The PDK used here is ASAP7 with modified .lib files: the timing, capacitance and power values were changed, while the .lef, .gds and wire RC files are unchanged. All results below are for the modified .lib, and differ from what the original PDK gives.

--- src/rtl/write_bus_arbiter_pkg.sv ---
// write_bus_arbiter_pkg: shared widths, source IDs and round-robin helpers
// for the register-file write-back arbiter.
package write_bus_arbiter_pkg;
    localparam int WORD_WIDTH    = 32;
    localparam int REG_SEL_WIDTH = 5;

    typedef enum logic [1:0] {
        SRC_LEFT  = 2'd0,
        SRC_RIGHT = 2'd1,
        SRC_THIRD = 2'd2
    } src_id_t;

    function automatic src_id_t rr_next(src_id_t s);
        return s == SRC_LEFT ? SRC_RIGHT : s == SRC_RIGHT ? SRC_THIRD : SRC_LEFT;
    endfunction

    // First requester at or after ptr; caller qualifies with |req.
    function automatic src_id_t rr_pick(logic [2:0] req, src_id_t ptr);
        src_id_t s1 = rr_next(ptr);
        src_id_t s2 = rr_next(s1);
        return req[ptr] ? ptr : req[s1] ? s1 : s2;
    endfunction
endpackage

--- src/rtl/write_bus_arbiter_if.sv ---
// write_bus_arbiter_if: producer handshakes plus the shared write bus.
// Forwarding selects/controls exist only when WBARB_FORWARD_EN is defined.
interface write_bus_arbiter_if
    import write_bus_arbiter_pkg::*;
#(
    parameter int WordWidth   = WORD_WIDTH,
    parameter int RegSelWidth = REG_SEL_WIDTH
);
    logic                   in_LeftValid, in_RightValid, in_ThirdValid;
    logic [WordWidth-1:0]   in_LeftData, in_RightData, in_ThirdData;
    logic [RegSelWidth-1:0] in_LeftDest, in_RightDest, in_ThirdDest;
    logic                   out_LeftReady, out_RightReady, out_ThirdReady;
    logic                   out_WriteEnable;
    logic [WordWidth-1:0]   out_WriteBus;
    logic [RegSelWidth-1:0] out_WriteDest;
    logic [1:0]             out_WriteSource;
`ifdef WBARB_FORWARD_EN
    logic [RegSelWidth-1:0] in_LeftReadSel, in_RightReadSel, in_ThirdReadSel;
    logic                   out_WriteToLeftRead, out_WriteToRightRead, out_WriteToThirdRead;
`endif

    modport master (
`ifdef WBARB_FORWARD_EN
        output in_LeftReadSel, in_RightReadSel, in_ThirdReadSel,
        input  out_WriteToLeftRead, out_WriteToRightRead, out_WriteToThirdRead,
`endif
        output in_LeftValid, in_RightValid, in_ThirdValid,
        output in_LeftData, in_RightData, in_ThirdData,
        output in_LeftDest, in_RightDest, in_ThirdDest,
        input  out_LeftReady, out_RightReady, out_ThirdReady,
        input  out_WriteEnable, out_WriteBus, out_WriteDest, out_WriteSource
    );

    modport slave (
`ifdef WBARB_FORWARD_EN
        input  in_LeftReadSel, in_RightReadSel, in_ThirdReadSel,
        output out_WriteToLeftRead, out_WriteToRightRead, out_WriteToThirdRead,
`endif
        input  in_LeftValid, in_RightValid, in_ThirdValid,
        input  in_LeftData, in_RightData, in_ThirdData,
        input  in_LeftDest, in_RightDest, in_ThirdDest,
        output out_LeftReady, out_RightReady, out_ThirdReady,
        output out_WriteEnable, out_WriteBus, out_WriteDest, out_WriteSource
    );
endinterface

--- src/rtl/write_bus_arbiter_wb_source_fifo.sv ---
// wb_source_fifo: per-producer FIFO of {dest, data} with a registered full flag,
// so Ready never depends on a same-cycle pop.
module wb_source_fifo #(
    parameter int Width = 37,
    parameter int Depth = 2
) (
    input  logic             clock,
    input  logic             reset,
    input  logic             push,
    input  logic             pop,
    input  logic [Width-1:0] din,
    output logic [Width-1:0] dout,
    output logic             empty,
    output logic             full
);
    localparam int AW = $clog2(Depth);

    logic [AW-1:0]    wr_q, wr_d, rd_q, rd_d;
    logic [AW:0]      cnt_q, cnt_d;
    logic             full_q, full_d;
    logic [Width-1:0] mem_q [Depth];
    logic [Width-1:0] mem_d [Depth];

    always_comb begin
        mem_d = mem_q;
        if (push) mem_d[wr_q] = din;
        wr_d   = wr_q + AW'(push);
        rd_d   = rd_q + AW'(pop);
        cnt_d  = cnt_q + (AW+1)'(push) - (AW+1)'(pop);
        full_d = cnt_d == (AW+1)'(Depth);
    end

    always_ff @(posedge clock or negedge reset) begin
        if (!reset) begin
            mem_q  <= '{default: '0};
            wr_q   <= '0;
            rd_q   <= '0;
            cnt_q  <= '0;
            full_q <= 1'b0;
        end else begin
            mem_q  <= mem_d;
            wr_q   <= wr_d;
            rd_q   <= rd_d;
            cnt_q  <= cnt_d;
            full_q <= full_d;
        end
    end

    assign dout  = mem_q[rd_q];
    assign empty = cnt_q == '0;
    assign full  = full_q;
endmodule

--- src/rtl/write_bus_arbiter.sv ---
// write_bus_arbiter: three buffered producers share one registered write bus
// under round-robin grant. Optional forwarding selects under WBARB_FORWARD_EN.
module write_bus_arbiter
    import write_bus_arbiter_pkg::*;
#(
    parameter int WordWidth   = WORD_WIDTH,
    parameter int RegSelWidth = REG_SEL_WIDTH,
    parameter int FifoDepth   = 2
) (
    input logic               clock,
    input logic               reset,
    write_bus_arbiter_if.slave bus
);
    localparam int EW = WordWidth + RegSelWidth;

    logic [2:0]             valid, push, pop, empty, full, req;
    logic [EW-1:0]          din [3];
    logic [EW-1:0]          head [3];
    src_id_t                rr_q, rr_d, src_q, src_d, grant;
    logic                   we_q, we_d;
    logic [WordWidth-1:0]   data_q, data_d;
    logic [RegSelWidth-1:0] dest_q, dest_d;

    assign valid  = {bus.in_ThirdValid, bus.in_RightValid, bus.in_LeftValid};
    assign din[0] = {bus.in_LeftDest, bus.in_LeftData};
    assign din[1] = {bus.in_RightDest, bus.in_RightData};
    assign din[2] = {bus.in_ThirdDest, bus.in_ThirdData};
    assign push   = valid & ~full;

    for (genvar i = 0; i < 3; i++) begin : g_fifo
        wb_source_fifo #(.Width(EW), .Depth(FifoDepth)) u_fifo (
            .clock(clock),
            .reset(reset),
            .push (push[i]),
            .pop  (pop[i]),
            .din  (din[i]),
            .dout (head[i]),
            .empty(empty[i]),
            .full (full[i])
        );
    end

    always_comb begin
        req   = ~empty;
        grant = rr_pick(req, rr_q);
        we_d  = |req;
        pop   = '0;
        if (we_d) pop[grant] = 1'b1;
        rr_d  = we_d ? rr_next(grant) : rr_q;
        src_d = we_d ? grant : src_q;
        {dest_d, data_d} = we_d ? head[grant] : {dest_q, data_q};
    end

    always_ff @(posedge clock or negedge reset) begin
        if (!reset) begin
            rr_q   <= SRC_LEFT;
            src_q  <= SRC_LEFT;
            we_q   <= 1'b0;
            data_q <= '0;
            dest_q <= '0;
        end else begin
            rr_q   <= rr_d;
            src_q  <= src_d;
            we_q   <= we_d;
            data_q <= data_d;
            dest_q <= dest_d;
        end
    end

    assign bus.out_LeftReady   = ~full[0];
    assign bus.out_RightReady  = ~full[1];
    assign bus.out_ThirdReady  = ~full[2];
    assign bus.out_WriteEnable = we_q;
    assign bus.out_WriteBus    = data_q;
    assign bus.out_WriteDest   = dest_q;
    assign bus.out_WriteSource = src_q;

`ifdef WBARB_FORWARD_EN
    // Registered with the bus so a match appears in the same cycle as the write.
    logic [2:0] fwd_q, fwd_d;

    always_comb begin
        fwd_d = {3{we_d}} & {dest_d == bus.in_ThirdReadSel,
                             dest_d == bus.in_RightReadSel,
                             dest_d == bus.in_LeftReadSel};
    end

    always_ff @(posedge clock or negedge reset) begin
        if (!reset) fwd_q <= '0;
        else        fwd_q <= fwd_d;
    end

    assign bus.out_WriteToLeftRead  = fwd_q[0];
    assign bus.out_WriteToRightRead = fwd_q[1];
    assign bus.out_WriteToThirdRead = fwd_q[2];
`endif
endmodule

--- src/flat_wrapper.sv ---
// flat-port wrapper written by rule: the top's interface ports become plain ports
module write_bus_arbiter_flat import write_bus_arbiter_pkg::*;
#(
    parameter int WordWidth   = WORD_WIDTH,
    parameter int RegSelWidth = REG_SEL_WIDTH,
    parameter int FifoDepth   = 2
)
  (clock, reset, bus_in_LeftValid, bus_in_RightValid, bus_in_ThirdValid, bus_in_LeftData, bus_in_RightData, bus_in_ThirdData, bus_in_LeftDest, bus_in_RightDest, bus_in_ThirdDest, bus_out_LeftReady, bus_out_RightReady, bus_out_ThirdReady, bus_out_WriteEnable, bus_out_WriteBus, bus_out_WriteDest, bus_out_WriteSource);
  write_bus_arbiter_if #(.WordWidth(WordWidth), .RegSelWidth(RegSelWidth)) bus_i ();
  input logic clock;
  input logic reset;
  input wire logic [$bits(bus_i.in_LeftValid)-1:0] bus_in_LeftValid;
  input wire logic [$bits(bus_i.in_RightValid)-1:0] bus_in_RightValid;
  input wire logic [$bits(bus_i.in_ThirdValid)-1:0] bus_in_ThirdValid;
  input wire logic [$bits(bus_i.in_LeftData)-1:0] bus_in_LeftData;
  input wire logic [$bits(bus_i.in_RightData)-1:0] bus_in_RightData;
  input wire logic [$bits(bus_i.in_ThirdData)-1:0] bus_in_ThirdData;
  input wire logic [$bits(bus_i.in_LeftDest)-1:0] bus_in_LeftDest;
  input wire logic [$bits(bus_i.in_RightDest)-1:0] bus_in_RightDest;
  input wire logic [$bits(bus_i.in_ThirdDest)-1:0] bus_in_ThirdDest;
  output wire logic [$bits(bus_i.out_LeftReady)-1:0] bus_out_LeftReady;
  output wire logic [$bits(bus_i.out_RightReady)-1:0] bus_out_RightReady;
  output wire logic [$bits(bus_i.out_ThirdReady)-1:0] bus_out_ThirdReady;
  output wire logic [$bits(bus_i.out_WriteEnable)-1:0] bus_out_WriteEnable;
  output wire logic [$bits(bus_i.out_WriteBus)-1:0] bus_out_WriteBus;
  output wire logic [$bits(bus_i.out_WriteDest)-1:0] bus_out_WriteDest;
  output wire logic [$bits(bus_i.out_WriteSource)-1:0] bus_out_WriteSource;
  assign bus_i.in_LeftValid = bus_in_LeftValid;
  assign bus_i.in_RightValid = bus_in_RightValid;
  assign bus_i.in_ThirdValid = bus_in_ThirdValid;
  assign bus_i.in_LeftData = bus_in_LeftData;
  assign bus_i.in_RightData = bus_in_RightData;
  assign bus_i.in_ThirdData = bus_in_ThirdData;
  assign bus_i.in_LeftDest = bus_in_LeftDest;
  assign bus_i.in_RightDest = bus_in_RightDest;
  assign bus_i.in_ThirdDest = bus_in_ThirdDest;
  assign bus_out_LeftReady = bus_i.out_LeftReady;
  assign bus_out_RightReady = bus_i.out_RightReady;
  assign bus_out_ThirdReady = bus_i.out_ThirdReady;
  assign bus_out_WriteEnable = bus_i.out_WriteEnable;
  assign bus_out_WriteBus = bus_i.out_WriteBus;
  assign bus_out_WriteDest = bus_i.out_WriteDest;
  assign bus_out_WriteSource = bus_i.out_WriteSource;
  write_bus_arbiter #(.WordWidth(WordWidth), .RegSelWidth(RegSelWidth), .FifoDepth(FifoDepth)) u_core (.clock(clock), .reset(reset), .bus(bus_i));
endmodule
--- config.mk ---
export PLATFORM = asap7
export DESIGN_NAME = write_bus_arbiter_flat
export DESIGN_NICKNAME = d
export VERILOG_FILES = /design/src/rtl/write_bus_arbiter_pkg.sv /design/src/rtl/write_bus_arbiter_if.sv /design/src/rtl/write_bus_arbiter_wb_source_fifo.sv /design/src/rtl/write_bus_arbiter.sv /design/src/flat_wrapper.sv
export SDC_FILE = /design/constraint.sdc
export NUM_CORES = 1
export LEC_CHECK = 0
export ABC_CLOCK_PERIOD_IN_PS = 530
export BUFFER_PORTS_ARGS = -buffer_cell BUFx2_ASAP7_75t_R
export CAP_MARGIN = 20
export CORE_UTILIZATION = 55
export CORNER = TC
export DETAILED_ROUTE_END_ITERATION = 16
export PLACE_DENSITY = 0.76
export SYNTH_ARGS = -nofsm -noshare
export SYNTH_HDL_FRONTEND = slang
export SYNTH_SLANG_ARGS = --single-unit
export TC_NLDM_LIB_FILES = /design/modified/asap7sc7p5t_AO_RVT_TT_nldm_211120.lib /design/modified/asap7sc7p5t_INVBUF_RVT_TT_nldm_220122.lib /design/modified/asap7sc7p5t_OA_RVT_TT_nldm_211120.lib /design/modified/asap7sc7p5t_SIMPLE_RVT_TT_nldm_211120.lib /design/modified/asap7sc7p5t_SEQ_RVT_TT_nldm_220123.lib
--- constraint.sdc ---
# times in ps, capacitances in fF
create_clock -name clock -period 530 [get_ports clock]
set_input_delay 106 -clock clock [delete_from_list [all_inputs] [get_ports clock]]
set_output_delay 106 -clock clock [all_outputs]
set_load 10 [all_outputs]
--- asap7_excerpts/config.mk ---
# Some lines of asap7/config.mk
# A value set with ?= is a default, which the design's own settings replace.
export DONT_USE_CELLS          = *x1p*_ASAP7* *xp*_ASAP7*
export DONT_USE_CELLS          += SDF* ICG*
export IO_PLACER_H             ?= M4
export IO_PLACER_V             ?= M5
export MIN_ROUTING_LAYER       ?= M2
export MIN_CLK_ROUTING_LAYER   ?= M4
export MAX_ROUTING_LAYER       ?= M7
--- asap7_excerpts/tech.lef ---
# Some lines of asap7/lef/asap7_tech_1x_201209.lef
LAYER M1
  TYPE ROUTING ;
  DIRECTION VERTICAL ;
  PITCH 0.036 ;
  WIDTH 0.018 ;
END M1
LAYER M2
  TYPE ROUTING ;
  DIRECTION HORIZONTAL ;
  WIDTH 0.018 ;
  PITCH 0.045 0.036 ;
END M2
LAYER M3
  TYPE ROUTING ;
  DIRECTION VERTICAL ;
  PITCH 0.036 ;
  WIDTH 0.018 ;
END M3
LAYER M4
  TYPE ROUTING ;
  DIRECTION HORIZONTAL ;
  PITCH 0.048 ;
  WIDTH 0.024 ;
END M4
LAYER M5
  TYPE ROUTING ;
  DIRECTION VERTICAL ;
  PITCH 0.048 ;
  WIDTH 0.024 ;
END M5
LAYER M6
  TYPE ROUTING ;
  DIRECTION HORIZONTAL ;
  PITCH 0.064 ;
  WIDTH 0.032 ;
END M6
LAYER M7
  TYPE ROUTING ;
  DIRECTION VERTICAL ;
  PITCH 0.064 ;
  WIDTH 0.032 ;
  TYPE ROUTING ;
  DIRECTION VERTICAL ;
END M7
# Some lines of asap7/lef/asap7sc7p5t_28_R_1x_220121a.lef
SITE asap7sc7p5t
  CLASS CORE ;
  SIZE 0.054 BY 0.270 ;
END asap7sc7p5t
--- asap7_excerpts/setRC.tcl ---
# Some lines of asap7/setRC.tcl
# kohm/um and fF/um, for estimates until the routed wires are extracted.
set_layer_rc -layer M2 -resistance 4.62311E-02 -capacitance 1.84542E-01
set_layer_rc -layer M3 -resistance 3.63251E-02 -capacitance 1.53955E-01
set_layer_rc -layer M4 -resistance 2.03083E-02 -capacitance 1.89434E-01
set_layer_rc -layer M5 -resistance 1.93005E-02 -capacitance 1.71593E-01
set_layer_rc -layer M6 -resistance 1.18619E-02 -capacitance 1.76146E-01
set_layer_rc -layer M7 -resistance 1.25311E-02 -capacitance 1.47030E-01
set_wire_rc -signal -resistance 3.23151E-02 -capacitance 1.73323E-01
set_wire_rc -clock -resistance 5.13971E-02 -capacitance 1.44549E-01
--- asap7_excerpts/modified/cells.lib ---
/* modified .lib (not the original values) */
/* An excerpt, not the whole library; the values are the modified ones that the flow read. It holds,
   for a selection of cell families, the type with the most total area after synthesis of the first
   run. Some cells of the worst setup path after layout of the first run are included. Delay tables
   are given for some arcs of that path, cut to the rows and columns near its slews and loads. Of an
   arc's conditions, only those that set its delay on the path are kept. Further tables are
   examples, with their first few index points only. Units and nominal conditions, the same in each
   file, are given once. Everything else is left out. */
/* /design/modified/asap7sc7p5t_AO_RVT_TT_nldm_211120.lib (modified) */
library (asap7sc7p5t_AO_RVT_TT_nldm_211120) {
  delay_model : table_lookup;
  capacitive_load_unit (1,ff);
  leakage_power_unit : "1pW";
  time_unit : "1ps";
  voltage_unit : "1V";
  nom_voltage : 0.7;
  lu_table_template (delay_template_7x7_x1) {
    variable_1 : input_net_transition;
    variable_2 : total_output_net_capacitance;
  }
  power_lut_template (power_template_7x7_x1) {
    variable_1 : input_transition_time;
    variable_2 : total_output_net_capacitance;
  }
  cell (AO21x1_ASAP7_75t_R) {
    area : 0.08748;
    leakage_power () {
      value : 107.986;
    }
    pin (Y) {
      direction : output;
      function : "(A1 * A2) + (B)";
      internal_power () {
        related_pin : "B";
        when : "(!A1 * !A2)";
        rise_power (power_template_7x7_x1) {
          index_1 ("5, 10");
          index_2 ("0.72, 1.44");
          values ( \
            "0.142512, 0.148228", \
            "0.136646, 0.142039" \
          );
        }
      }
    }
    pin (A1) {
      direction : input;
      capacitance : 0.739513;
    }
    pin (A2) {
      direction : input;
      capacitance : 0.758127;
    }
    pin (B) {
      direction : input;
      capacitance : 0.75908;
    }
  }
  cell (AO222x2_ASAP7_75t_R) {
    area : 0.17496;
    pin (Y) {
      direction : output;
      function : "(A1 * A2) + (B1 * B2) + (C1 * C2)";
      timing () {
        related_pin : "C2";
        timing_sense : positive_unate;
        timing_type : combinational;
        when : "(A1 * !A2 * B1 * !B2 * C1)";
        cell_fall (delay_template_7x7_x1) {
          index_1 ("40, 80");
          index_2 ("1.44, 2.88");
          values ( \
            "64.7861, 70.0863", \
            "78.9584, 84.6" \
          );
        }
      }
    }
    pin (A1) {
      direction : input;
      capacitance : 0.728785;
    }
    pin (A2) {
      direction : input;
      capacitance : 0.684506;
    }
    pin (B1) {
      direction : input;
      capacitance : 0.724049;
    }
    pin (B2) {
      direction : input;
      capacitance : 0.663731;
    }
    pin (C1) {
      direction : input;
      capacitance : 0.783562;
    }
    pin (C2) {
      direction : input;
      capacitance : 0.725897;
    }
  }
}
/* /design/modified/asap7sc7p5t_INVBUF_RVT_TT_nldm_220122.lib (modified) */
library (asap7sc7p5t_INVBUF_RVT_TT_nldm_211120) {
  lu_table_template (delay_template_7x7_x1) {
    variable_1 : input_net_transition;
    variable_2 : total_output_net_capacitance;
  }
  cell (BUFx2_ASAP7_75t_R) {
    area : 0.0729;
    leakage_power () {
      value : 102.319;
    }
    pin (Y) {
      direction : output;
      function : "A";
    }
    pin (A) {
      direction : input;
      capacitance : 0.614421;
    }
  }
  cell (BUFx6f_ASAP7_75t_R) {
    area : 0.1458;
    pin (Y) {
      direction : output;
      function : "A";
      timing () {
        related_pin : "A";
        timing_sense : positive_unate;
        timing_type : combinational;
        cell_fall (delay_template_7x7_x1) {
          index_1 ("80, 160, 320");
          index_2 ("23.04, 46.08, 92.16");
          values ( \
            "53.0391, 66.9426, 94.2722", \
            "66.2543, 80.2389, 107.586", \
            "84.5955, 99.0003, 126.102" \
          );
        }
      }
    }
    pin (A) {
      direction : input;
      capacitance : 1.3833;
    }
  }
  cell (INVx1_ASAP7_75t_R) {
    area : 0.04374;
    leakage_power () {
      value : 34.788;
    }
    pin (Y) {
      direction : output;
      function : "!A";
      timing () {
        related_pin : "A";
        timing_sense : negative_unate;
        timing_type : combinational;
        cell_rise (delay_template_7x7_x1) {
          index_1 ("5, 10");
          index_2 ("0.72, 1.44, 2.88");
          values ( \
            "10.9824, 15.6476, 24.765", \
            "13.832, 18.4693, 27.5275" \
          );
        }
      }
    }
    pin (A) {
      direction : input;
      capacitance : 0.657124;
    }
  }
}
/* /design/modified/asap7sc7p5t_OA_RVT_TT_nldm_211120.lib (modified) */
library (asap7sc7p5t_OA_RVT_TT_nldm_211120) {
  lu_table_template (delay_template_7x7_x1) {
    variable_1 : input_net_transition;
    variable_2 : total_output_net_capacitance;
  }
  cell (OAI21x1_ASAP7_75t_R) {
    area : 0.11664;
    leakage_power () {
      value : 89.6544;
    }
    pin (Y) {
      direction : output;
      function : "(!A1 * !A2) + (!B)";
      timing () {
        related_pin : "A1";
        timing_sense : negative_unate;
        timing_type : combinational;
        cell_rise (delay_template_7x7_x1) {
          index_1 ("5, 10, 20");
          index_2 ("0.72, 1.44, 2.88");
          values ( \
            "11.5714, 14.7632, 21.0977", \
            "13.2704, 16.4942, 22.8687", \
            "16.7946, 20.1858, 26.5824" \
          );
        }
      }
    }
    pin (A1) {
      direction : input;
      capacitance : 0.978912;
    }
    pin (A2) {
      direction : input;
      capacitance : 0.838197;
    }
    pin (B) {
      direction : input;
      capacitance : 1.10061;
    }
  }
}
/* /design/modified/asap7sc7p5t_SIMPLE_RVT_TT_nldm_211120.lib (modified) */
library (asap7sc7p5t_SIMPLE_RVT_TT_nldm_211120) {
  lu_table_template (delay_template_7x7_x1) {
    variable_1 : input_net_transition;
    variable_2 : total_output_net_capacitance;
  }
  power_lut_template (power_template_7x7_x1) {
    variable_1 : input_transition_time;
    variable_2 : total_output_net_capacitance;
  }
  cell (AND2x2_ASAP7_75t_R) {
    area : 0.08748;
    leakage_power () {
      value : 77.8887;
    }
    pin (Y) {
      direction : output;
      function : "(A * B)";
      timing () {
        related_pin : "A";
        timing_sense : positive_unate;
        timing_type : combinational;
        cell_rise (delay_template_7x7_x1) {
          index_1 ("5, 10, 20");
          index_2 ("1.44, 2.88, 5.76");
          values ( \
            "24.7232, 29.2821, 37.2029", \
            "26.2643, 30.8095, 38.7608", \
            "29.2015, 33.7389, 41.6698" \
          );
        }
      }
    }
    pin (A) {
      direction : input;
      capacitance : 0.454326;
    }
    pin (B) {
      direction : input;
      capacitance : 0.494743;
    }
  }
  cell (NAND2x1_ASAP7_75t_R) {
    area : 0.08748;
    leakage_power () {
      value : 66.6019;
    }
    pin (Y) {
      direction : output;
      function : "(!A) + (!B)";
      timing () {
        related_pin : "A";
        timing_sense : negative_unate;
        timing_type : combinational;
        cell_rise (delay_template_7x7_x1) {
          index_1 ("80, 160");
          index_2 ("2.88, 5.76, 11.52");
          values ( \
            "61.9725, 82.2691, 115.094", \
            "85.4021, 113.489, 156.26" \
          );
        }
      }
    }
    pin (A) {
      direction : input;
      capacitance : 0.960478;
    }
    pin (B) {
      direction : input;
      capacitance : 0.960621;
    }
  }
  cell (NOR2x1_ASAP7_75t_R) {
    area : 0.08748;
    leakage_power () {
      value : 59.0852;
    }
    pin (Y) {
      direction : output;
      function : "(!A * !B)";
      internal_power () {
        related_pin : "B";
        rise_power (power_template_7x7_x1) {
          index_1 ("5, 10, 20");
          index_2 ("0.72, 1.44, 2.88");
          values ( \
            "0.173342, 0.176739, 0.17918", \
            "0.167846, 0.173073, 0.174523", \
            "0.164073, 0.166858, 0.169953" \
          );
        }
      }
    }
    pin (A) {
      direction : input;
      capacitance : 1.2517;
    }
    pin (B) {
      direction : input;
      capacitance : 1.27147;
    }
  }
  cell (NOR3x1_ASAP7_75t_R) {
    area : 0.16038;
    pin (Y) {
      direction : output;
      function : "(!A * !B * !C)";
      timing () {
        related_pin : "C";
        timing_sense : negative_unate;
        timing_type : combinational;
        cell_fall (delay_template_7x7_x1) {
          index_1 ("40, 80");
          index_2 ("11.52, 23.04");
          values ( \
            "59.3419, 96.4918", \
            "73.9611, 110.896" \
          );
        }
      }
    }
    pin (A) {
      direction : input;
      capacitance : 1.6448;
    }
    pin (B) {
      direction : input;
      capacitance : 1.59776;
    }
    pin (C) {
      direction : input;
      capacitance : 1.544;
    }
  }
  cell (OR3x1_ASAP7_75t_R) {
    area : 0.08748;
    leakage_power () {
      value : 47.4175;
    }
    pin (Y) {
      direction : output;
      function : "(A) + (B) + (C)";
      timing () {
        related_pin : "A";
        timing_sense : positive_unate;
        timing_type : combinational;
        cell_rise (delay_template_7x7_x1) {
          index_1 ("5, 10");
          index_2 ("0.72, 1.44");
          values ( \
            "22.618, 27.8205", \
            "25.4667, 30.6593" \
          );
        }
      }
    }
    pin (A) {
      direction : input;
      capacitance : 0.745301;
    }
    pin (B) {
      direction : input;
      capacitance : 0.696858;
    }
    pin (C) {
      direction : input;
      capacitance : 0.697218;
    }
  }
  cell (TIEHIx1_ASAP7_75t_R) {
    area : 0.04374;
    leakage_power () {
      value : 0.517331;
    }
    pin (H) {
      direction : output;
      function : "1";
    }
  }
  cell (XNOR2x2_ASAP7_75t_R) {
    area : 0.16038;
    leakage_power () {
      value : 172.672;
    }
    pin (Y) {
      direction : output;
      function : "(A * B) + (!A * !B)";
      timing () {
        related_pin : "A";
        timing_sense : positive_unate;
        timing_type : combinational;
        when : "B";
        cell_rise (delay_template_7x7_x1) {
          index_1 ("5, 10");
          index_2 ("1.44, 2.88, 5.76");
          values ( \
            "24.5785, 28.7265, 35.8499", \
            "25.8744, 30.0219, 37.1467" \
          );
        }
      }
    }
    pin (A) {
      direction : input;
      capacitance : 1.03101;
    }
    pin (B) {
      direction : input;
      capacitance : 0.996769;
    }
  }
}
/* /design/modified/asap7sc7p5t_SEQ_RVT_TT_nldm_220123.lib (modified) */
library (asap7sc7p5t_SEQ_RVT_TT_nldm_220123) {
  lu_table_template (delay_template_7x7) {
    variable_1 : input_net_transition;
    variable_2 : total_output_net_capacitance;
  }
  power_lut_template (passive_power_template_7x1) {
    variable_1 : input_transition_time;
  }
  cell (DFFASRHQNx1_ASAP7_75t_R) {
    area : 0.37908;
    leakage_power () {
      value : 285.669;
    }
    pin (QN) {
      direction : output;
      function : "IQN";
      timing () {
        related_pin : "CLK";
        timing_sense : non_unate;
        timing_type : rising_edge;
        cell_fall (delay_template_7x7) {
          index_1 ("5, 10, 20, 40");
          index_2 ("2.88, 5.76, 11.52");
          values ( \
            "100.824, 120.968, 153.39", \
            "103.418, 123.562, 155.991", \
            "108.459, 128.607, 161.038", \
            "116.961, 137.114, 169.569" \
          );
        }
      }
    }
    pin (CLK) {
      direction : input;
      capacitance : 0.444383;
      internal_power () {
        when : "(!D * !RESETN * !SETN * !QN)";
        rise_power (passive_power_template_7x1) {
          index_1 ("5, 10");
          values ( \
            "0.205601, 0.203363" \
          );
        }
      }
    }
    pin (D) {
      direction : input;
      capacitance : 0.539212;
    }
    pin (RESETN) {
      direction : input;
      capacitance : 0.710198;
    }
    pin (SETN) {
      direction : input;
      capacitance : 1.03627;
    }
    ff (IQN,IQNN) {
      clear : "!SETN";
      clocked_on : "CLK";
      next_state : "!D";
      preset : "!RESETN";
    }
  }
}
The following results are with the modified .lib, not the original.
# Yosys cells after proc, flatten, opt, wreduce, memory -nomap -nowiden
# Cells that the tools add are included.
[classes]
addsub = 12
n_lt_le_gt_ge = 14
eq_ne = 6
muxes = 36
bitwise = 13
reduce_logical = 11
[ops]
columns = ["op", "n"]
rows = [
  ["two-way mux 37 bit", 14],
  ["bitwise mux 74 bit", 3],
  ["demux 37 bit (select 1 bit)", 3],
  ["binary-select mux 37 bit (select 2 bit)", 1],
  ["two-way mux 2 bit", 8],
  [">= comparator 2 bit, second input constant", 6],
  ["zero test 2 bit", 6],
  ["NOT 1 -> 2 bit", 6],
  ["< comparator 2 x 3 -> 1 bit, second input constant", 3],
  ["adder 1 bit", 6],
  ["adder 2 x 1 -> 2 bit", 3],
  ["equality test 2 x 1 -> 1 bit, second input constant", 3],
  ["equality test 2 bit, second input constant", 3],
  ["< comparator 2 x 1 -> 1 bit, second input constant", 3],
  ["NOT 3 bit", 2],
  ["subtractor 2 x 1 -> 2 bit", 3],
  ["binary-select mux 1 bit (select 2 bit)", 2],
  ["logical AND 1 bit", 4],
  ["bitwise AND 3 bit", 1],
  [">= comparator 3 bit, second input constant", 1],
  ["two-way mux 1 bit", 3],
  ["two-way mux 3 bit", 1],
  ["NOT 1 bit", 3],
  ["NOT 2 -> 3 bit", 1],
  ["other kinds (3)", 3],
]
[word_totals]
register_bits = 279
output_inout_bits = 43
wordCells = 115

# Logic depth before layout (Yosys ltp)
# Gate-level depths: netlist of the first run.
[logic_depth]
ltp_word = 15
ltp_mapped = 8
mapped_depth_nobuf = 6

# Modules after synthesis
# Synthesis of the first run repeated with hierarchy kept, for this count alone.
[hier_totals]
cells_unflattened = 1370
area_unflattened_um2 = 202.983
[by_module_without_submodules]
columns = ["mod", "instances", "cells_per_inst", "area_per_inst_um2", "seq_area_each_um2"]
rows = [
  ["wb_source_fifo", 3, 391, 56.877, 29.947],
  ["write_bus_arbiter", 1, 197, 32.353, 15.542],
]

# Worst setup path before layout of the first run
# OpenSTA, ideal clock, no wires.
[synth_timing]
path_kind = "register -> register"
startpoint = "register u_core.g_fifo[0].u_fifo.full_q"
endpoint = "register u_core.g_fifo[0].u_fifo.mem_q[3] (netlist bit)"
arrival_time_ps = 411.2
required_time_ps = 496.7
setup_slack_ps = 85.4
stages_incl_launch_ff = 7
n_path_buf = 2
path_cell_list = "DFFASRHQNx1 > NAND2x1 > NOR2x1 > BUFx2 > BUFx2 > NOR2x1 > AO21x1"
[synth_between]
elab_chain_len = 2
[synth_rtl]
columns = ["item", "line_no", "source"]
rows = [
  ["from (decl)", "write_bus_arbiter_wb_source_fifo.sv:20", "logic full_q, full_d;"],
  ["from (signal assigned)", "write_bus_arbiter_wb_source_fifo.sv:45", "full_q <= full_d;"],
  ["NOT 3 bit", "write_bus_arbiter.sv:28", "assign push = valid & ~full;"],
  ["bitwise AND 3 bit", "write_bus_arbiter.sv:28", ""],
  ["to (signal assigned)", "write_bus_arbiter_wb_source_fifo.sv:41", "mem_q <= mem_d;"],
  ["to (decl)", "write_bus_arbiter_wb_source_fifo.sv:21", "logic [Width-1:0] mem_q [Depth];"],
]
# Every way passes these cells.
# A chain may end at the register's enable or synchronous reset.

# Worst setup path in the final report of the first run
[layout_timing]
startpoint = "register u_core.g_fifo[0].u_fifo.cnt_q[0]"
endpoint = "register u_core.data_q[10], in the netlist u_core.bus.out_WriteBus[10]"
[layout_between]
elab_chain_len = 10
elab_cells_between_ends = 13
classes_between = "mux (9); bitwise (2); reduce/logical (2)"
[layout_rtl]
columns = ["item", "line_no", "source"]
rows = [
  ["from (decl)", "write_bus_arbiter_wb_source_fifo.sv:19", "logic [AW:0] cnt_q, cnt_d;"],
  ["from (signal assigned)", "write_bus_arbiter_wb_source_fifo.sv:44", "cnt_q <= cnt_d;"],
  ["zero test 2 bit (*)", "write_bus_arbiter_wb_source_fifo.sv:50", "assign empty = cnt_q == '0;"],
  ["NOT 3 bit (*)", "write_bus_arbiter.sv:44", "req = ~empty;"],
  ["binary-select mux 1 bit (select 2 bit)", "write_bus_arbiter_pkg.sv:21", "return req[ptr] ? ptr : req[s1] ? s1 : s2;"],
  ["two-way mux 1 bit (not written as such)", "write_bus_arbiter_pkg.sv:21", ""],
  ["two-way mux 2 bit (2 in a row)", "write_bus_arbiter_pkg.sv:21", ""],
  ["NOT 2 -> 3 bit (not written as such)", "write_bus_arbiter.sv:51", "{dest_d, data_d} = we_d ? head[grant] : {dest_q, data_q};"],
  ["binary-select mux 37 bit (select 2 bit)", "write_bus_arbiter.sv:51", ""],
  ["two-way mux 37 bit (not written as such) (2 in a row)", "write_bus_arbiter.sv:51", ""],
  ["to (signal assigned)", "write_bus_arbiter.sv:65", "data_q <= data_d;"],
  ["to (decl)", "write_bus_arbiter.sv:21", "logic [WordWidth-1:0] data_q, data_d;"],
]
# Mark *: on every way between the ends. The rest lies on a longest branch, timed or not. The select of a mux whose other input is x is not followed.

# Cells and area after synthesis of the first run, for the excerpt's cell types
[synth_cells_by_type]
columns = ["cell", "n", "total_area_um2"]
rows = [
  ["DFFASRHQNx1", 278, 105.384],
  ["AO21x1", 293, 25.632],
  ["NOR2x1", 261, 22.832],
  ["AND2x2", 81, 7.086],
  ["BUFx2", 89, 6.488],
  ["AO222x2", 36, 6.299],
  ["OAI21x1", 41, 4.782],
  ["INVx1", 81, 3.543],
  ["XNOR2x2", 12, 1.925],
  ["NAND2x1", 14, 1.225],
  ["BUFx6f", 3, 0.437],
  ["OR3x1", 4, 0.350],
  ["NOR3x1", 1, 0.160],
  ["TIEHIx1", 1, 0.044],
  ["types not in the excerpt (21)", 90, 11.270],
  ["total", 1285, 197.457],
]

# Cell delays on the worst setup path of the routed design of the first run
# Loads are pin plus wire capacitance. Wire resistance can move a delay away from a plain table lookup.
[layout_launch]
path_kind = "register -> register"
launch_clock_arrival_ps = 117.6
[layout_arcs]
columns = ["cell", "arc", "edges", "input_wire_delay_ps", "input_transition_ps", "load_cap_fF", "cell_delay_ps"]
rows = [
  ["DFFASRHQNx1", "CLK to QN", "rise to fall", 0.0, 18.3, 6.95, 134.2],
  ["NAND2x1", "A to Y", "fall to rise", 0.4, 98.8, 3.28, 70.5],
  ["AO22x1", "B1 to Y", "rise to rise", 0.3, 77.8, 2.97, 54.9],
  ["NOR3x1", "C to Y", "rise to fall", 0.2, 41.8, 13.60, 64.8],
  ["BUFx6f", "A to Y", "fall to fall", 5.2, 109.9, 29.13, 55.2],
  ["AO222x2", "C2 to Y", "fall to fall", 14.3, 65.3, 0.62, 70.6],
]
[layout_path_end]
arrival_time_ps = 588.4
required_time_ps = 633.1
setup_slack_ps = 44.7

The following results are with the modified .lib, not the original.
==> reports/metrics.yaml, run 1 <==
detailed_routing:
  wire_per_inst_um: 2.37
  vias_per_cell: 7.27
  finalWirelength_um: 4380
  drtIter0Drc: 420
  drtPass1Iterations: 4
  vias: 13400
  drtAntennaViolNets: 0
  drcViolationCount: 0
placement:
  place.gp.congestion: 0.593
  dp_cells: 1783
  place.detailed.hpwl_um: 3000
  io_buffers: 158
  pre_cts_ws_ps: 61.6
floorplanning:
  pin_count: 159
  die_x_um: 20.9
  rows: 69
  coreArea_sq_um: 352
  die_area_sq_um: 439
  die-height_um: 20.9
  start_util_pct: 56.1
cells_and_area:
  regArea_sq_um: 105
  n_fill_cell: 1866
  fin_util_pct: 65.4
  instances_no_fill: 1849
  area_delta_synth_final_pct: 16.6
  final_common_cell: "AO21x1"
  fin_nets: 1804
  final_cell_mix: "AO21x1, DFFASRHQNx1, TIEHIx1"
  multi_input_area_sq_um: 80.4
  drive_gt1_share_pct: 23.7
  antenna_cells: 0
clocking:
  clk_latency_ps: 118
  cts_tree: "built"
  cts-root-buf: "BUFx4"
  h-tree-depth: 1
  clk_pin_slew_ps: 19
  post-cts-setup-buffers: 0
  cts.sinks: 278
  cts_hold_buffers: 1
  clockBufferDepth: 3
  cts_resized: 0
  numCtsBuffers: 30
logic_synthesis:
  synthArstFlopShare_pct: 100
  ys_seq_area_share_pct: 53.4
  ys_ff_latch: 278
  synthCells: 1285
  netlist_area_sq_um: 197
  synth.avg_cell_area_sq_um: 0.154
  ys_types: 35
  synthFlopType: "DFFASRHQNx1"
  yosys_warnings: 1
setup_path:
  worst-setup-path-type: "reg2reg"
  crit_slowest_cell: "DFFASRHQNx1"
  slowest_delay_ps: 134
  crit_fanout: 29
  arrival_ps: 588
  end_kind: "flop"
  startpoint_type: "flop"
  crit_chain: "NAND2x1 > AO22x1 > NOR3x1 > BUFx6f > AO222x2"
  crit_required_ps: 633
grt:
  grt_overflow: 0
  grt_util_all_layers_pct: 12.1
  grt_pass1_wl_um: 6750
  grt_pass1_vias: 12300
  grt_max_degree: 139
sta:
  fin_ws_ps: 44.7
  fmax_mhz: 2060
  skew_ps: 9.28
  tns_ps: 0
  rsz0062_at_grt: "no"
  holdWs_ps: 9.10
  period_share_pct: 91.6
  final_hold_viol_count: 0
  timing_max_transition_violations_final: 0
  period_minus_slack_ps: 485
  worst_pin_slew_ps: 220
  setup_viol: 0
  slew-limit-headroom_pct: 31.4
power_and_ir_drop:
  irDropWorstVdd_uv: 6340
  p_leak_nw: 115
  powerDensity_mw_per_mm2: 15900
outcome:
  status: "completed"
hold_path:
  hold_path_class: "in2reg"
job:
  maxCapViolations: 0
==> layer usage <==
metal | global-route usage, % | wire (um) | up-vias
M1 | - | - | 4865
M2 | 26.6 | 1380 | 7436
M3 | 26.7 | 2310 | 982
M4 | 2.47 | 488 | 156
M5 | 3.44 | 199 | 0
M6 | 0 | 0 | 0
M7 | 0 | 0 | -
==> cell usage after synthesis (2+ instances only) <==
cell type    count  area, sq um
AO21x1         293         25.6
DFFASRHQNx1    278          105
NOR2x1         261         22.8
BUFx2           89         6.49
AND2x2          81         7.09
INVx1           81         3.54
OAI21x1         41         4.78
AO221x1         40         5.83
AO222x2         36         6.30
NAND2x1         14         1.22
OA21x2          12         1.22
XNOR2x2         12         1.92
BUFx3            7        0.612
AND3x1           5        0.437
OR3x1            4        0.350
BUFx4f           3        0.350
BUFx6f           3        0.437
INVx2            3        0.175
AND5x1           2        0.233
AO22x1           2        0.262
AOI211x1         2        0.350
AOI21x1          2        0.233
OA211x2          2        0.233
==> worst paths after layout <==
| path | slack [ps] | depth (start not counted) | start | end |
|---|---|---|---|---|
| worst max-delay path | 45 | 5 | u_core.g_fifo[0].u_fifo.cnt_q[0] | u_core.bus.out_WriteBus[10] |
| worst min-delay path | 9 | 2 | bus_in_LeftData[28] | u_core.g_fifo[0].u_fifo.mem_q[65] |
| worst max register to register | 45 | 5 | u_core.g_fifo[0].u_fifo.cnt_q[0] | u_core.bus.out_WriteBus[10] |
| worst min register to register | 97 | 1 | u_core.bus.out_WriteSource[1] | u_core.bus.out_WriteSource[1] |
| max in group asynchronous | 373 | 4 | reset | u_core.g_fifo[2].u_fifo.mem_q[32] |
| min in group asynchronous | 10 | 3 | reset | u_core.g_fifo[1].u_fifo.mem_q[69] |
==> worst max-delay path: cells and delay by family (launching register included) <==
kind / cells / cell delay [ps]
and+or+nand+nor: 2 / 135
AOI/OAI and AO/OA: 2 / 126
buffers and inverters: 1 / 55
DFF: 1 / 134
==> cell families after synthesis <==
kind of cell           count (synthesis)  share of synthesized area [%]
AO/OA/AOI/OAI                        432                           22.8
other                                  1                         0.0222
flip-flops                           278                           53.4
XOR/XNOR                              13                           1.06
buffers and inverters                187                           5.91
AND/OR/NAND/NOR                      374                           16.8
==> cell type report <==
| cell class | count | area share (%) |
|---|---|---|
| flip-flops and latches | 278 | 45.8 |
| multi-input cells | 819 | 34.9 |
| repair buffers | 196 | 7.04 |
| tie cells | 278 | 5.28 |
| clock buffers | 54 | 3.55 |
| well taps | 138 | 1.75 |
| inverters | 85 | 1.67 |
| clock inverters | 1 | 0.0317 |
==> per-stage QoR <==
stage / cell area (sq um) / power [mW]
3_3_place_gp: 220 / 3.20
6_report: 230 / 3.66
3_5_place_dp: 220 / 3.22
5_1_grt: 230 / 3.78
4_1_cts: 229 / 3.66
2_1_floorplan: 210 / 2.96
==> sequential cells by signal (all words and copies together), names as in the netlist <==
signal                      flops
u_core.g_fifo.u_fifo.mem_q    222
u_core.bus.out_WriteBus        32
u_core.g_fifo.u_fifo.cnt_q      6
u_core.bus.out_WriteDest        5
u_core.g_fifo.u_fifo.full       3
u_core.g_fifo.u_fifo.rd_q       3
u_core.g_fifo.u_fifo.wr_q       3
u_core.bus.out_WriteSource      2
u_core.bus.out_WriteEnable      1
u_core.rr_q                     1
==> power by group <==
group          switching, mW  total (mW)  internal [mW]  leakage [nW]
Sequential             0.258        1.09          0.829          47.4
Clock                  0.217       0.437          0.220          8.17
Combinational           1.14        2.14          0.995          59.4
Note: power is estimated with default switching activity, not from simulation.
==> run 2: changes to the inputs <==
--- a/config.mk
+++ b/config.mk
@@ -8,10 +8,12 @@
 export ABC_CLOCK_PERIOD_IN_PS = 530
 export BUFFER_PORTS_ARGS = -buffer_cell BUFx2_ASAP7_75t_R
 export CAP_MARGIN = 20
-export CORE_UTILIZATION = 55
+export CELL_PAD_IN_SITES_DETAIL_PLACEMENT = 1
+export CELL_PAD_IN_SITES_GLOBAL_PLACEMENT = 1
+export CORE_UTILIZATION = 49
 export CORNER = TC
 export DETAILED_ROUTE_END_ITERATION = 16
-export PLACE_DENSITY = 0.76
+export PLACE_DENSITY = 0.81
 export SYNTH_ARGS = -nofsm -noshare
 export SYNTH_HDL_FRONTEND = slang
 export SYNTH_SLANG_ARGS = --single-unit
The following results are with the modified .lib, not the original.
==> reports/metrics.yaml, run 2 (synthesized netlist as in run 1, its figures left out) <==
setup_path:
  crit_slowest_cell: "DFFASRHQNx1"  # unchanged
  path_buf_inv: 1  # unchanged
  crit_family: "compound AO/OA/AOI/OAI gates"  # was simple AND/OR/NAND/NOR gates
  worst-setup-path-type: "reg2reg"  # unchanged
  startpoint_type: "flop"  # unchanged
  crit_chain: "NAND3x1 > OA211x2 > BUFx3 > AO221x1 > OAI21x1 > AO222x2"  # was NAND2x1 > AO22x1 > NOR3x1 > BUFx6f > AO222x2
  slowest_delay_ps: 144  # was 134 ps
  r2r_setup_slack_ps: 55  # was 45 ps
  end_kind: "flop"  # unchanged
  crit_required_ps: 634  # was 633 ps
  arrival_ps: 579  # was 588 ps
  crit_fanout: 39  # was 29
clocking:
  clk_pin_slew_ps: 18  # was 19 ps
  h-tree-depth: 1  # unchanged
  post-cts-setup-buffers: 0  # unchanged
  cts-root-buf: "BUFx4"  # unchanged
  clk_latency_ps: 117  # was 118 ps
  clockBufferDepth: 3  # unchanged
  numCtsBuffers: 30  # unchanged
  cts.sinks: 278  # unchanged
  cts_tree: "built"  # unchanged
placement:
  dp_cells: 1794  # was 1,783
  place.detailed.hpwl_um: 3300  # was 3000 um
  place.gp.congestion: 0.581  # was 0.593
  io_buffers: 158  # unchanged
  pre_cts_ws_ps: 65.4  # was 61.6 ps
sta:
  fin_ws_ps: 55.1  # was 44.7 ps
  tns_ps: 0  # unchanged
  rsz0062_at_grt: "no"  # unchanged
  worst_pin_slew_ps: 323  # was 220 ps
  skew_ps: 8.27  # was 9.28 ps
  fmax_mhz: 2110  # was 2060 MHz
  period_share_pct: 89.6  # was 91.6%
  setup_viol: 0  # unchanged
  final_hold_viol_count: 0  # unchanged
  period_minus_slack_ps: 475  # was 485 ps
  timing_max_transition_violations_final: 10  # was 0
  slew-limit-headroom_pct: -0.978  # was 31.4%
grt:
  grt_pass1_vias: 12800  # was 12,300
  grt-busiest-layer: "M3"  # unchanged
  grt_use_m3_pct: 27.5  # was 26.7%
  grt_max_degree: 116  # was 139
  grt_util_all_layers_pct: 11.9  # was 12.1%
  grt_pass1_wl_um: 7280  # was 6750 um
  m4_usage_pct: 2.43  # was 2.47%
  grt_overflow: 0  # unchanged
  grt.m2_usage_pct: 25.3  # was 26.6%
cells_and_area:
  instances_no_fill: 1851  # was 1,849
  fin_nets: 1802  # was 1,804
  drive_gt1_share_pct: 23.3  # was 23.7%
  final_cell_mix: "AO21x1, DFFASRHQNx1, TIEHIx1"  # unchanged
  final_common_cell: "AO21x1"  # unchanged
  antenna_cells: 0  # unchanged
  largest_reg_flops: 222  # unchanged
  area_delta_synth_final_pct: 16.2  # was 16.6%
  regMostFlops: "u_core.g_fifo.u_fifo.mem_q"  # unchanged
detailed_routing:
  drtPass1Iterations: 5  # was 4
  finalWirelength_um: 4800  # was 4380 um
  vias_per_cell: 7.26  # was 7.27
  drcViolationCount: 0  # unchanged
  dr_wl_m3_um: 2650  # was 2310 um
  vias: 13400  # about the same
  drtIter0Drc: 489  # was 420
  wirelength_m2_um: 1560  # was 1380 um
  wire_per_inst_um: 2.59  # was 2.37 um
  dr_wl_m4_um: 411  # was 488 um
  drtAntennaViolNets: 0  # unchanged
hold_path:
  hold_path_class: "in2reg"  # unchanged
power_and_ir_drop:
  p_leak_nw: 114  # was 115 nW
  power_mw: 3.66  # about the same
  irDropWorstVdd_uv: 4970  # was 6340 uV
  powerDensity_mw_per_mm2: 16000  # was 15,900 mW/mm^2
floorplanning:
  die-height_um: 22.1  # was 20.9 um
  pin_count: 159  # unchanged
  rows: 74  # was 69
  start_util_pct: 49.3  # was 56.1%
  coreArea_sq_um: 400  # was 352 sq um
  die_area_sq_um: 487  # was 439 sq um
  die_x_um: 22.1  # was 20.9 um
job:
  maxCapViolations: 0  # unchanged
outcome:
  violations: "max-slew violations"
  status: "complete, but fails checks"  # was completed
==> run 2: cell count changes in the layout (fill, tap and decap cells not counted) <==
cell	previous run	this run
BUFx24	2	1
BUFx2	175	170
INVx3	3	2
BUFx10	1	0
==> run 2: routing by layer <==
layer  up-vias  share of wire (%)
M1        4855                  -
M2        7722                 32
M3         718                 55
M4         142                8.6
M5           0                3.7
M6           0                  0
M7           -                  0
==> run 2: repair_timing <==
action / in CTS / in global routing
gates resized for setup: 0 / 0
endpoints found under the hold margin: 30 / 6
hold buffers: 3 / 4
==> run 2: cell type report <==
class	instances	area (sq um)
fill	2727	171
sequential	278	105
multi-input combinational	819	80.4
timing repair buffer	194	15.7
tie	278	12.2
clock buffer	49	7.65
tap	148	4.32
inverter	85	3.83
==> run 2: report_power, final <==
| group | switching (mW) | total (mW) | leakage (nW) | internal, mW |
|---|---|---|---|---|
| logic | 1.16 | 2.15 | 58.8 | 0.998 |
| registers | 0.259 | 1.09 | 47.4 | 0.829 |
| clock network | 0.211 | 0.419 | 7.66 | 0.208 |
| total | 1.63 | 3.66 | 114 | 2.04 |
==> run 2: metrics by stage <==
stage	hold WS, ps	utilization [%]	cell area [sq um]
2_1_floorplan	74.3	-	210
3_3_place_gp	93.9	55.2	221
3_5_place_dp	94.0	55.2	221
4_1_cts	3.34	57.1	229
5_1_grt	0.410	57.3	229
6_report	9.32	57.3	229
==> run 2: final timing paths <==
path	start	endpoint	cells after the start
min in group asynchronous	reset	u_core.g_fifo[1].u_fifo.mem_q[30]	3
max reg2reg	u_core.g_fifo[1].u_fifo.cnt_q[0]	u_core.bus.out_WriteBus[14]	6
max in group asynchronous	reset	u_core.bus.out_WriteBus[28]	4
max	u_core.g_fifo[1].u_fifo.cnt_q[0]	u_core.bus.out_WriteBus[14]	6
min	bus_in_ThirdData[4]	u_core.g_fifo[2].u_fifo.mem_q[4]	2
min reg2reg	u_core.bus.out_WriteSource[1]	u_core.bus.out_WriteSource[1]	1
==> run 2: worst reg2reg max path: stages (launching register included) <==
cell and delay (ps):
DFFASRHQNx1 144, NAND3x1 57, OA211x2 44, BUFx3 68, AO221x1 77, OAI21x1 15
AO222x2 56
